$ cat config.mk
export PLATFORM = asap7
export DESIGN_NAME = alu_4bit_flat
export DESIGN_NICKNAME = d
export VERILOG_FILES = /design/src/rtl/alu_4bit_if.sv /design/src/rtl/alu_4bit.sv /design/src/flat_wrapper.sv
export SDC_FILE = /design/constraint.sdc
export NUM_CORES = 1
export LEC_CHECK = 0
export BUFFER_PORTS_ARGS = -buffer_cell BUFx3_ASAP7_75t_R
export CAP_MARGIN = 20
export CORE_MARGIN = 2
export CORE_UTILIZATION = 40
export CORNER = TC
export DETAILED_ROUTE_END_ITERATION = 16
export GPL_TIMING_DRIVEN = 0
export PLACE_DENSITY = 0.66
export SLEW_MARGIN = 10
export SYNTH_ARGS = -nofsm -noshare
export SYNTH_HDL_FRONTEND = slang
export SYNTH_SLANG_ARGS = --single-unit
$ cat constraint.sdc
# times in ps, capacitances in fF
create_clock -name clk -period 210 [get_ports clk]
set_input_delay 10.5 -clock clk [delete_from_list [all_inputs] [get_ports clk]]
set_output_delay 10.5 -clock clk [all_outputs]
set_load 2 [all_outputs]
$ cat src/rtl/alu_4bit_if.sv
// Operand/result bundle for the registered ALU.
// Ports: in_valid/a/b/sel flow controller -> ALU; out/carry_out/out_valid flow back.
// No backpressure: the ALU accepts one operation every cycle.
interface alu_4bit_if #(
  parameter int WIDTH = 4
);

  logic             in_valid;
  logic [WIDTH-1:0] a;
  logic [WIDTH-1:0] b;
  logic [1:0]       sel;
  logic [WIDTH-1:0] out;
  logic             carry_out;
  logic             out_valid;

  // Controller side: issues operations, observes registered results.
  modport master (
    output in_valid,
    output a,
    output b,
    output sel,
    input  out,
    input  carry_out,
    input  out_valid
  );

  // ALU side: consumes operations, drives registered results.
  modport slave (
    input  in_valid,
    input  a,
    input  b,
    input  sel,
    output out,
    output carry_out,
    output out_valid
  );

endinterface

$ cat src/rtl/alu_4bit.sv
// Registered AND/OR/XOR/ADD unit on two unsigned WIDTH-bit operands.
// Latency 1 cycle, throughput 1 op/cycle; no backpressure (always ready).
// Ports: clk, rst (sync, active-high), bus (slave: in_valid/a/b/sel in, out/carry_out/out_valid out).
module alu_4bit #(
  parameter int WIDTH = 4
) (
  input  logic       clk,
  input  logic       rst,
  alu_4bit_if.slave  bus
);

  localparam logic [1:0] OP_AND = 2'b00;
  localparam logic [1:0] OP_OR  = 2'b01;
  localparam logic [1:0] OP_XOR = 2'b10;
  localparam logic [1:0] OP_ADD = 2'b11;

  logic [WIDTH-1:0] out_q,   out_d;
  logic             carry_q, carry_d;
  logic             vld_q,   vld_d;

  logic [WIDTH:0]   sum;
  logic [WIDTH-1:0] res;
  logic             res_carry;

  // Opcode decode. The adder is one bit wider so the top bit is the carry.
  always_comb begin
    sum       = {1'b0, bus.a} + {1'b0, bus.b};
    res       = '0;
    res_carry = 1'b0;
    case (bus.sel)
      OP_AND: res = bus.a & bus.b;
      OP_OR:  res = bus.a | bus.b;
      OP_XOR: res = bus.a ^ bus.b;
      OP_ADD: begin
        res       = sum[WIDTH-1:0];
        res_carry = sum[WIDTH];
      end
    endcase
  end

  // Idle cycles keep the last result visible; only the valid flag drops.
  always_comb begin
    out_d   = out_q;
    carry_d = carry_q;
    vld_d   = bus.in_valid;
    if (bus.in_valid) begin
      out_d   = res;
      carry_d = res_carry;
    end
  end

  // Reset wins over in_valid, discarding whatever was being issued.
  always_ff @(posedge clk) begin
    if (rst) begin
      out_q   <= '0;
      carry_q <= 1'b0;
      vld_q   <= 1'b0;
    end else begin
      out_q   <= out_d;
      carry_q <= carry_d;
      vld_q   <= vld_d;
    end
  end

  assign bus.out       = out_q;
  assign bus.carry_out = carry_q;
  assign bus.out_valid = vld_q;

endmodule

$ cat src/flat_wrapper.sv
// flat-port wrapper written by rule: the top's interface ports become plain ports
module alu_4bit_flat 
#(
  parameter int WIDTH = 4
)
  (clk, rst, bus_in_valid, bus_a, bus_b, bus_sel, bus_out, bus_carry_out, bus_out_valid);
  alu_4bit_if #(.WIDTH(WIDTH)) bus_i ();
  input  logic clk;
  input  logic rst;
  input wire logic [$bits(bus_i.in_valid)-1:0] bus_in_valid;
  input wire logic [$bits(bus_i.a)-1:0] bus_a;
  input wire logic [$bits(bus_i.b)-1:0] bus_b;
  input wire logic [$bits(bus_i.sel)-1:0] bus_sel;
  output wire logic [$bits(bus_i.out)-1:0] bus_out;
  output wire logic [$bits(bus_i.carry_out)-1:0] bus_carry_out;
  output wire logic [$bits(bus_i.out_valid)-1:0] bus_out_valid;
  assign bus_i.in_valid = bus_in_valid;
  assign bus_i.a = bus_a;
  assign bus_i.b = bus_b;
  assign bus_i.sel = bus_sel;
  assign bus_out = bus_i.out;
  assign bus_carry_out = bus_i.carry_out;
  assign bus_out_valid = bus_i.out_valid;
  alu_4bit #(.WIDTH(WIDTH)) u_core (.clk(clk), .rst(rst), .bus(bus_i));
endmodule
* Yosys cells after proc, flatten, opt, wreduce, memory -nomap -nowiden
Cells that the tools add are included.
** Word-level totals
- Output and inout port bits :: 6
- Logic and storage cells :: 13
- Flip-flop bits (word level) :: 6
** Cells by class
- $add $sub $neg :: 1
- Bitwise logic cells :: 3
- Multiplexer cells :: 2
- Equality and inequality tests :: 3
- Reductions and logical operators :: 1
** Operators with widths (count)
- $pmux 4 s4 :: 1
- $add 4x4->5 :: 1
- $and 4x4->4 :: 1
- $eq 2x2->1 const B :: 2
- $or 4x4->4 :: 1
- $xor 4x4->4 :: 1
- $eq 2x1->1 const B :: 1
- $logic_not 2->1 :: 1
- $mux 1 :: 1

* Logic depth before layout (Yosys ltp)
Gate-level depths: netlist (run 1).
- Depth after elaboration :: 2
- Depth in mapped cells :: 6
- Depth with buffers taken out :: 6

* Worst setup path before layout (run 1)
OpenSTA, ideal clock, no wires.
- Path type :: input port to flip-flop
- From :: input bus_a[1]
- To :: register u_core.out_q[1] (netlist: u_core.bus.out[1])
- Data arrival time :: 132.0 ps
- Cell stages on the path :: 5
- Required time :: 189.6 ps
- Path slack :: 57.6 ps
- Setup time :: 20.4 ps
- Cell sequence :: INVx1 > FAx1 > OR2x2 > AO21x1 > AO32x1
** On the way
- Cells in the longest elaborated chain, start to end :: 2
- Elaborated cells between the ends (all ways) :: 5
** Ends and longest elaborated chain
- start: declaration :: line flat_wrapper.sv:11 : input wire logic [$bits(bus_i.a)-1:0] bus_a;
- $add 4x4->5 (tied with other cells) :: line alu_4bit.sv:27 : sum = {1'b0, bus.a} + {1'b0, bus.b};
- $pmux 4 s4 (*) :: line alu_4bit.sv:30 : case (bus.sel)
- end signal: assignment :: line alu_4bit.sv:59 : out_q <= out_d;
- end: declaration :: line alu_4bit.sv:17 : logic [WIDTH-1:0] out_q, out_d;
Mark *: on every way between the ends. The rest lies on a longest branch, timed or not.
A chain may end at the register's enable or synchronous reset.

* Worst setup path in the final report (run 1)
Same ends and word-level chain as after synthesis.

==> results of run 1 <==
==> critical path: cells and delay by family <==
kind	cells	cell delay (ps)
buffers and inverters	2	32
and+or+nand+nor	1	27
adders and majority gates	1	52
AOI/OAI and AO/OA	2	50
==> per-stage QoR <==
| stage | power, mW | utilization, % | setup slack [ps] |
|---|---|---|---|
| finish | 0.105 | 58.1 | 69.0 |
| global route | 0.110 | 58.1 | 63.3 |
| CTS | 0.106 | 58.1 | 68.6 |
| detailed placement | 0.0798 | 56.5 | 28.6 |
| global placement | 0.0795 | 56.5 | 28.9 |
| floorplan | 0.0664 | - | 57.6 |
==> cells by family after synthesis <==
kind of cell | synth area share, %
AOI/OAI and AO/OA | 33.9
and+or+nand+nor | 19.1
buffers and inverters | 10.9
DFF | 23.4
xor gates and xnor gates | 6.43
adders and majority gates | 6.24
==> power breakdown <==
part	switching, mW	total (mW)	internal, mW	leakage, nW
Clock	0.0121	0.0266	0.0145	0.205
Combinational	0.0178	0.0407	0.0229	6.31
Sequential	0.000996	0.0382	0.0372	1.36
==> state kept, by name (all words and copies together) (netlist names) <==
name,count
u_core.bus.out,4
u_core.bus.out_valid,1
u_core.bus.carry_out,1
==> per-layer routing <==
layer / vias to the layer above / GRT usage, % / share of wire (%)
M7: - / 0 / 0
M6: 0 / 0 / 0
M5: 2 / 2.98 / 12
M4: 12 / 1.32 / 12
M3: 32 / 4.62 / 41
M2: 311 / 5.23 / 35
M1: 265 / - / -
==> worst min path at each step <==
| stage | start | endpoint | slack, ps | cells after the start |
|---|---|---|---|---|
| floorplan | bus_in_valid | u_core.bus.out_valid | 19 | 1 |
| global route | bus_sel[1] | u_core.bus.out[2] | 2 | 3 |
| finish | bus_sel[1] | u_core.bus.out[2] | 2 | 3 |
| global placement | bus_in_valid | u_core.bus.out_valid | 39 | 2 |
| CTS | bus_sel[1] | u_core.bus.out[2] | 2 | 3 |
| detailed placement | bus_in_valid | u_core.bus.out_valid | 39 | 2 |
==> final cells by class <==
cell class / instances / area [sq um]
well taps: 30 / 0.875
plain buffers: 2 / 0.292
flip-flops and latches: 6 / 1.75
repair buffers: 17 / 1.47
inverters: 12 / 0.525
fillers: 102 / 7.23
clock buffers: 3 / 0.219
multi-input cells: 45 / 4.91
==> what timing repair did <==
item / in CTS / in global routing
hold endpoints to repair: 1 / 0
hold buffers: 1 / 0
gates resized for setup: 0 / 0
==> cell usage in the layout, fill, tap and decap left out, types with 2 or more instances in the layout <==
cell type  instances
BUFx3             16
INVx1             12
AO21x1             9
DFFHQNx1           6
NAND2x1            4
AO32x1             4
OR2x2              4
OA211x2            4
BUFx2              4
AND2x2             2
BUFx6f             2
OA21x2             2
NOR2x1             2
XNOR2x2            2
MAJx2              2
==> impl_results.md, run 1 <==
- WL/cell: 1.30 um
- # nets final: 101
- Die W: 8.32 um
- CTS tree: built
- Sequential area share after synthesis: 23.4%
- Placed Area: 9.75 sq um
- Hold Path Class: input port to flop
- Syn Nets: 79
- H-Tree Level Count: 1
- Final Skew: 0 ps
- Commonest cells in the netlist: 12 x INVx1, 9 x AO21x1, 6 x DFFHQNx1
- Fin crit share: 67.1%
- Worst path cell trace: BUFx3, INVx1, FAx1, OR2x2, AO21x1, AO32x1
- Placed Cells: 111
- Max-cap violations: 0
- Post-Route WL: roughly 150 um
- R2r worst-path depth: 4
- Root Buffer: BUFx2
- Row count: 15
- Port buffer count: 16
- Source of the critical timing path: bus_a[1]
- Overall Global Routing Usage: 2.83%
- Top-count cell post-synth: INVx1
- Critical path type: input port to flop
- Slew HR: 81.8%
- Worst-margin pin slew: 58.3 ps
- DIE AREA: 69.3 sq um
- Clock sinks: 6
- Hold Vio Cnt, Final: 0
- Pre-Repair DR Iteration Count: 2
- Worst endpoint required time: between 200 and 250 ps
- Initial DRC Count: 17
- WHS: 2.19 ps
- Clk pin slew, worst setup/hold paths: 12 ps
- R2R setup slack: 72 ps
- Routed length on M3: between 60 and 70 um
- CP endpoint: u_core.bus.out[1]
- Area delta synth->final: 34.3%
- PwrDens: 10500 nW/um^2
- Pin count of the biggest net entering global routing: 10
- Critical Path AT: 172 ps
- Remaining antenna violation count: 0
- Vias in the first global route: 584
- Total core area: between 15 and 20 sq um
- Slowest Stage Delay on Critical Path: 52 ps
- Die Ht: 8.32 um
- R2R Path Start: u_core.bus.out[3]
- Area leader, netlist: DFFHQNx1
- First-pass GRT wire length: 250 um
- Async S/R FF share, synth: 0%
- DR vias/cell: 5.41
- Bufs on Longest Clock Path: 2
- Area share of the largest cell type after synthesis: 23.4%
- Grt ovf: 0
- CP max stage cell: FAx1
- Worst r2r dst: u_core.bus.out[3]
- Share of cells above drive strength 1: 47.1%
- Top_reg_cell synth: DFFHQNx1
- Synth Register Bits: 6
- Via count: 622
- P_leak: a little under 8 nW
- TNS Setup: 0 ps
- # DRC: 0
- Netlist area before placement: ~7.5 sq um
- Cell count after synthesis: 65
- Setup violations, final: 0
- DRT M2 WL: between 50 and 60 um
- Top cells by area, synth: DFFHQNx1 23%, AO21x1 11%, INVx1 7.0%
- Startpoint Class: input port
- Skew-Pair Late Insertion Delay: 36 ps
- Count of cell types in the netlist: 23
- Nature of the critical path endpoint: flop
- Post-CTS Setup Bufs: 0
- Final std cells w/o fill: 115
- Status: complete, no violations
- Post-route cell area: 10.0 sq um
- M4 WL: 18 um
- Final slew viol count: 0
- Detailed placement HPWL: 134 um
- RSZ-0062 raised after global routing: no
- Synth Area per Inst: 0.115 sq um
- FMAX: slightly above 7 GHz
- Placer's final routability congestion estimate: around 0.48
- Max rail drop VDD: 0.00291 V
- CP max FO: 4
- Minimum clock period: 141 ps
- Antenna cells: 0
- # IOs: 19
- Initial Utilization: 43.3%
- YS warnings: 1
- Cts bufs inserted: 3
Note: power is estimated with default switching activity, not from simulation.
==> run 2, diff against run 1 <==
--- a/config.mk
+++ b/config.mk
@@ -12,7 +12,7 @@
 export CORNER = TC
 export DETAILED_ROUTE_END_ITERATION = 16
 export GPL_TIMING_DRIVEN = 0
-export PLACE_DENSITY = 0.66
+export PLACE_DENSITY = 0.68
 export SLEW_MARGIN = 10
 export SYNTH_ARGS = -nofsm -noshare
 export SYNTH_HDL_FRONTEND = slang
==> constraint.sdc (replaced) <==
# times in ps, capacitances in fF
create_clock -name clk -period 120 [get_ports clk]
set_input_delay 6 -clock clk [delete_from_list [all_inputs] [get_ports clk]]
set_output_delay 6 -clock clk [all_outputs]
set_load 2 [all_outputs]
==> run 2 against run 1 <==
Effect of this change: the run now ends with negative setup slack unresolved; global-route usage rose by 0.16 points; critical path depth is 2 lower; total power is 86% higher; sequential share of layout area fell by 2.0 points; clock skew stayed put; combinational power increased by 100%; clock power increased by 72%; critical endpoint is now u_core.bus.out[3].
==> impl_results.md, run 2 (synthesis gave the netlist of run 1 again) <==
- Post-Route WL: 159 um (was 150 um)
- Placer's final routability congestion estimate: 0.481 (was 0.477)
- FMAX: 7.29 GHz
- PnR Total Power: 0.196 mW (was 0.105 mW)
- Clock sinks: 6 (unchanged)
- DIE AREA: 69.3 sq um (unchanged)
- Worst endpoint required time: 145 ps (was 241 ps)
- Pin count of the biggest net entering global routing: 10 (unchanged)
- Placed Cells: 111 (unchanged)
- WL/cell: 1.35 um (was 1.30 um)
- DR vias/cell: 5.44 (was 5.41)
- Critical path type: flop to flop (was input port to flop)
- Worst-margin pin slew: 57.3 ps (was 58.3 ps)
- Max-cap violations: 0 (unchanged)
- Overall Global Routing Usage: 2.99% (was 2.83%)
- CP max FO: 2 (was 4)
- Failing checks: negative setup slack
- Setup ws final: -17.1 ps (was 69.0 ps)
- Slowest Stage Delay on Critical Path: 51 ps (was 52 ps)
- PwrDens: 17300 nW/um^2 (was 10500 nW/um^2)
- WHS: 2.88 ps (was 2.19 ps)
- Final std cells w/o fill: 118 (was 115)
- Initial DRC Count: 13 (was 17)
- Vias in the first global route: 590 (was 584)
- Via count: 642 (was 622)
- Hold Vio Cnt, Final: 0 (unchanged)
- Cts bufs inserted: 3 (unchanged)
- Total core area: 17.3 sq um (unchanged)
- Largest register FFs: 4 (unchanged)
- Hold Path Class: input port to flop (unchanged)
- CP max stage cell: DFFHQNx1 (was FAx1)
- Minimum clock period: 137 ps
- Most frequent cells in the layout: 12 x BUFx3, 9 x INVx1, 9 x AO21x1 (was 16 x BUFx3, 12 x INVx1, 9 x AO21x1)
- RSZ-0062 raised after global routing: yes (was no)
- Nature of the critical path endpoint: flop (unchanged)
- Die W: 8.32 um (unchanged)
- Area delta synth->final: 51.5% (was 34.3%)
- Skew-Pair Late Insertion Delay: 35 ps (was 36 ps)
- Worst path cell trace: INVx2, OA21x2, AND2x2, AO32x1 (was BUFx3, INVx1, FAx1, OR2x2, AO21x1, AO32x1)
- First-pass GRT wire length: 260 um (was 250 um)
- Startpoint Class: flop (was input port)
- P_leak: 9.91 nW (was 7.87 nW)
- Status: complete, but fails checks (was complete, no violations)
- Clk pin slew, worst setup/hold paths: 12 ps (about the same)
- # nets final: 104 (was 101)
- DRT M2 WL: 55 um (was 53 um)
- Slew HR: 82.1% (was 81.8%)
- Routed length on M3: 67 um (was 61 um)
- M4 WL: 18 um (unchanged)
- Pre-CTS WS: -50.5 ps (was 28.6 ps)
- Bufs on Longest Clock Path: 2 (unchanged)
- Detailed placement HPWL: 133 um (was 134 um)
- Root Buffer: BUFx2 (unchanged)
- Fin crit share: 114%
- Remaining antenna violation count: 0 (unchanged)
- Antenna cells: 0 (unchanged)
- Final Skew: 0 ps (unchanged)
- Critical Path AT: 162 ps (was 172 ps)
- # IOs: 19 (unchanged)
- Final slew viol count: 0 (unchanged)
- Row count: 15 (unchanged)
- Die Ht: 8.32 um (unchanged)
- Grt ovf: 0 (unchanged)
- Setup violations, final: 8 (was 0)
- Pre-Repair DR Iteration Count: 2 (unchanged)
- Commonest non-fill, non-tap cell in the layout: BUFx3 (unchanged)
- # DRC: 0 (unchanged)
- Share of cells above drive strength 1: 53.4% (was 47.1%)
- Initial Utilization: 43.3% (unchanged)
- Port buffer count: 16 (unchanged)
- Max rail drop VDD: 0.00586 V (was 0.00291 V)
- CTS tree: built (unchanged)
- Fill cell count: 97 (was 102)
- H-Tree Level Count: 1 (unchanged)
==> run 2: cell type report <==
class,instances,area (sq um),area share (%)
Tap cell,30,0.875,7.72
Timing Repair Buffer,20,2.36,20.8
Buffer,2,0.525,4.63
Sequential cell,6,1.75,15.4
Inverter,12,0.627,5.53
Clock buffer,3,0.219,1.93
Multi-Input combinational cell,45,4.97,43.9
==> run 2: layer usage <==
layer	track usage (%)	share of wire, %	vias up
M2	5.12	35	327
M4	1.44	11	12
M6	0	0	0
M5	2.98	11	0
M1	-	-	271
M7	0	0	-
M3	5.35	42	32
==> run 2: what timing repair did <==
| action | 4_1_cts | 5_1_grt |
|---|---|---|
| endpoints found under the hold margin | 2 | 0 |
| setup endpoints to repair | 8 | 11 |
| setup buffers | 2 | 0 |
| pin swaps | 6 | 2 |
| hold buffers | 2 | 0 |
| resized for setup | 15 | 2 |
==> run 2: worst paths after layout <==
| path | slack [ps] | start | cells past startpoint | to |
|---|---|---|---|---|
| worst max register to register | -17 | u_core.bus.out[3] | 4 | u_core.bus.out[3] |
| worst max-delay path | -17 | u_core.bus.out[3] | 4 | u_core.bus.out[3] |
| worst min-delay path | 3 | rst | 3 | u_core.bus.carry_out |
| worst min register to register | 64 | u_core.bus.carry_out | 2 | u_core.bus.carry_out |
==> run 2: report_power, final <==
group	switching (mW)	internal, mW	total, mW
sequential	0.00188	0.0652	0.0671
combinational	0.0331	0.0503	0.0834
clock	0.0204	0.0253	0.0458
total	0.0554	0.141	0.196
==> run 2: worst max-delay path: cells and delay by family, from the launching register on <==
family / cells / cell delay (ps)
simple gates: 1 / 19
flops: 1 / 51
buf+inv: 1 / 11
compound gates: 2 / 44
==> run 2: through the flow <==
stage,TNS (ps),util (%),instance area [sq um]
floorplan,-87.7,-,7.81
finish,-44.7,65.6,11.3
global route,-88.9,65.6,11.3
CTS,-48.1,65.2,11.3
global placement,-182,58.4,10.1
detailed placement,-187,58.4,10.1
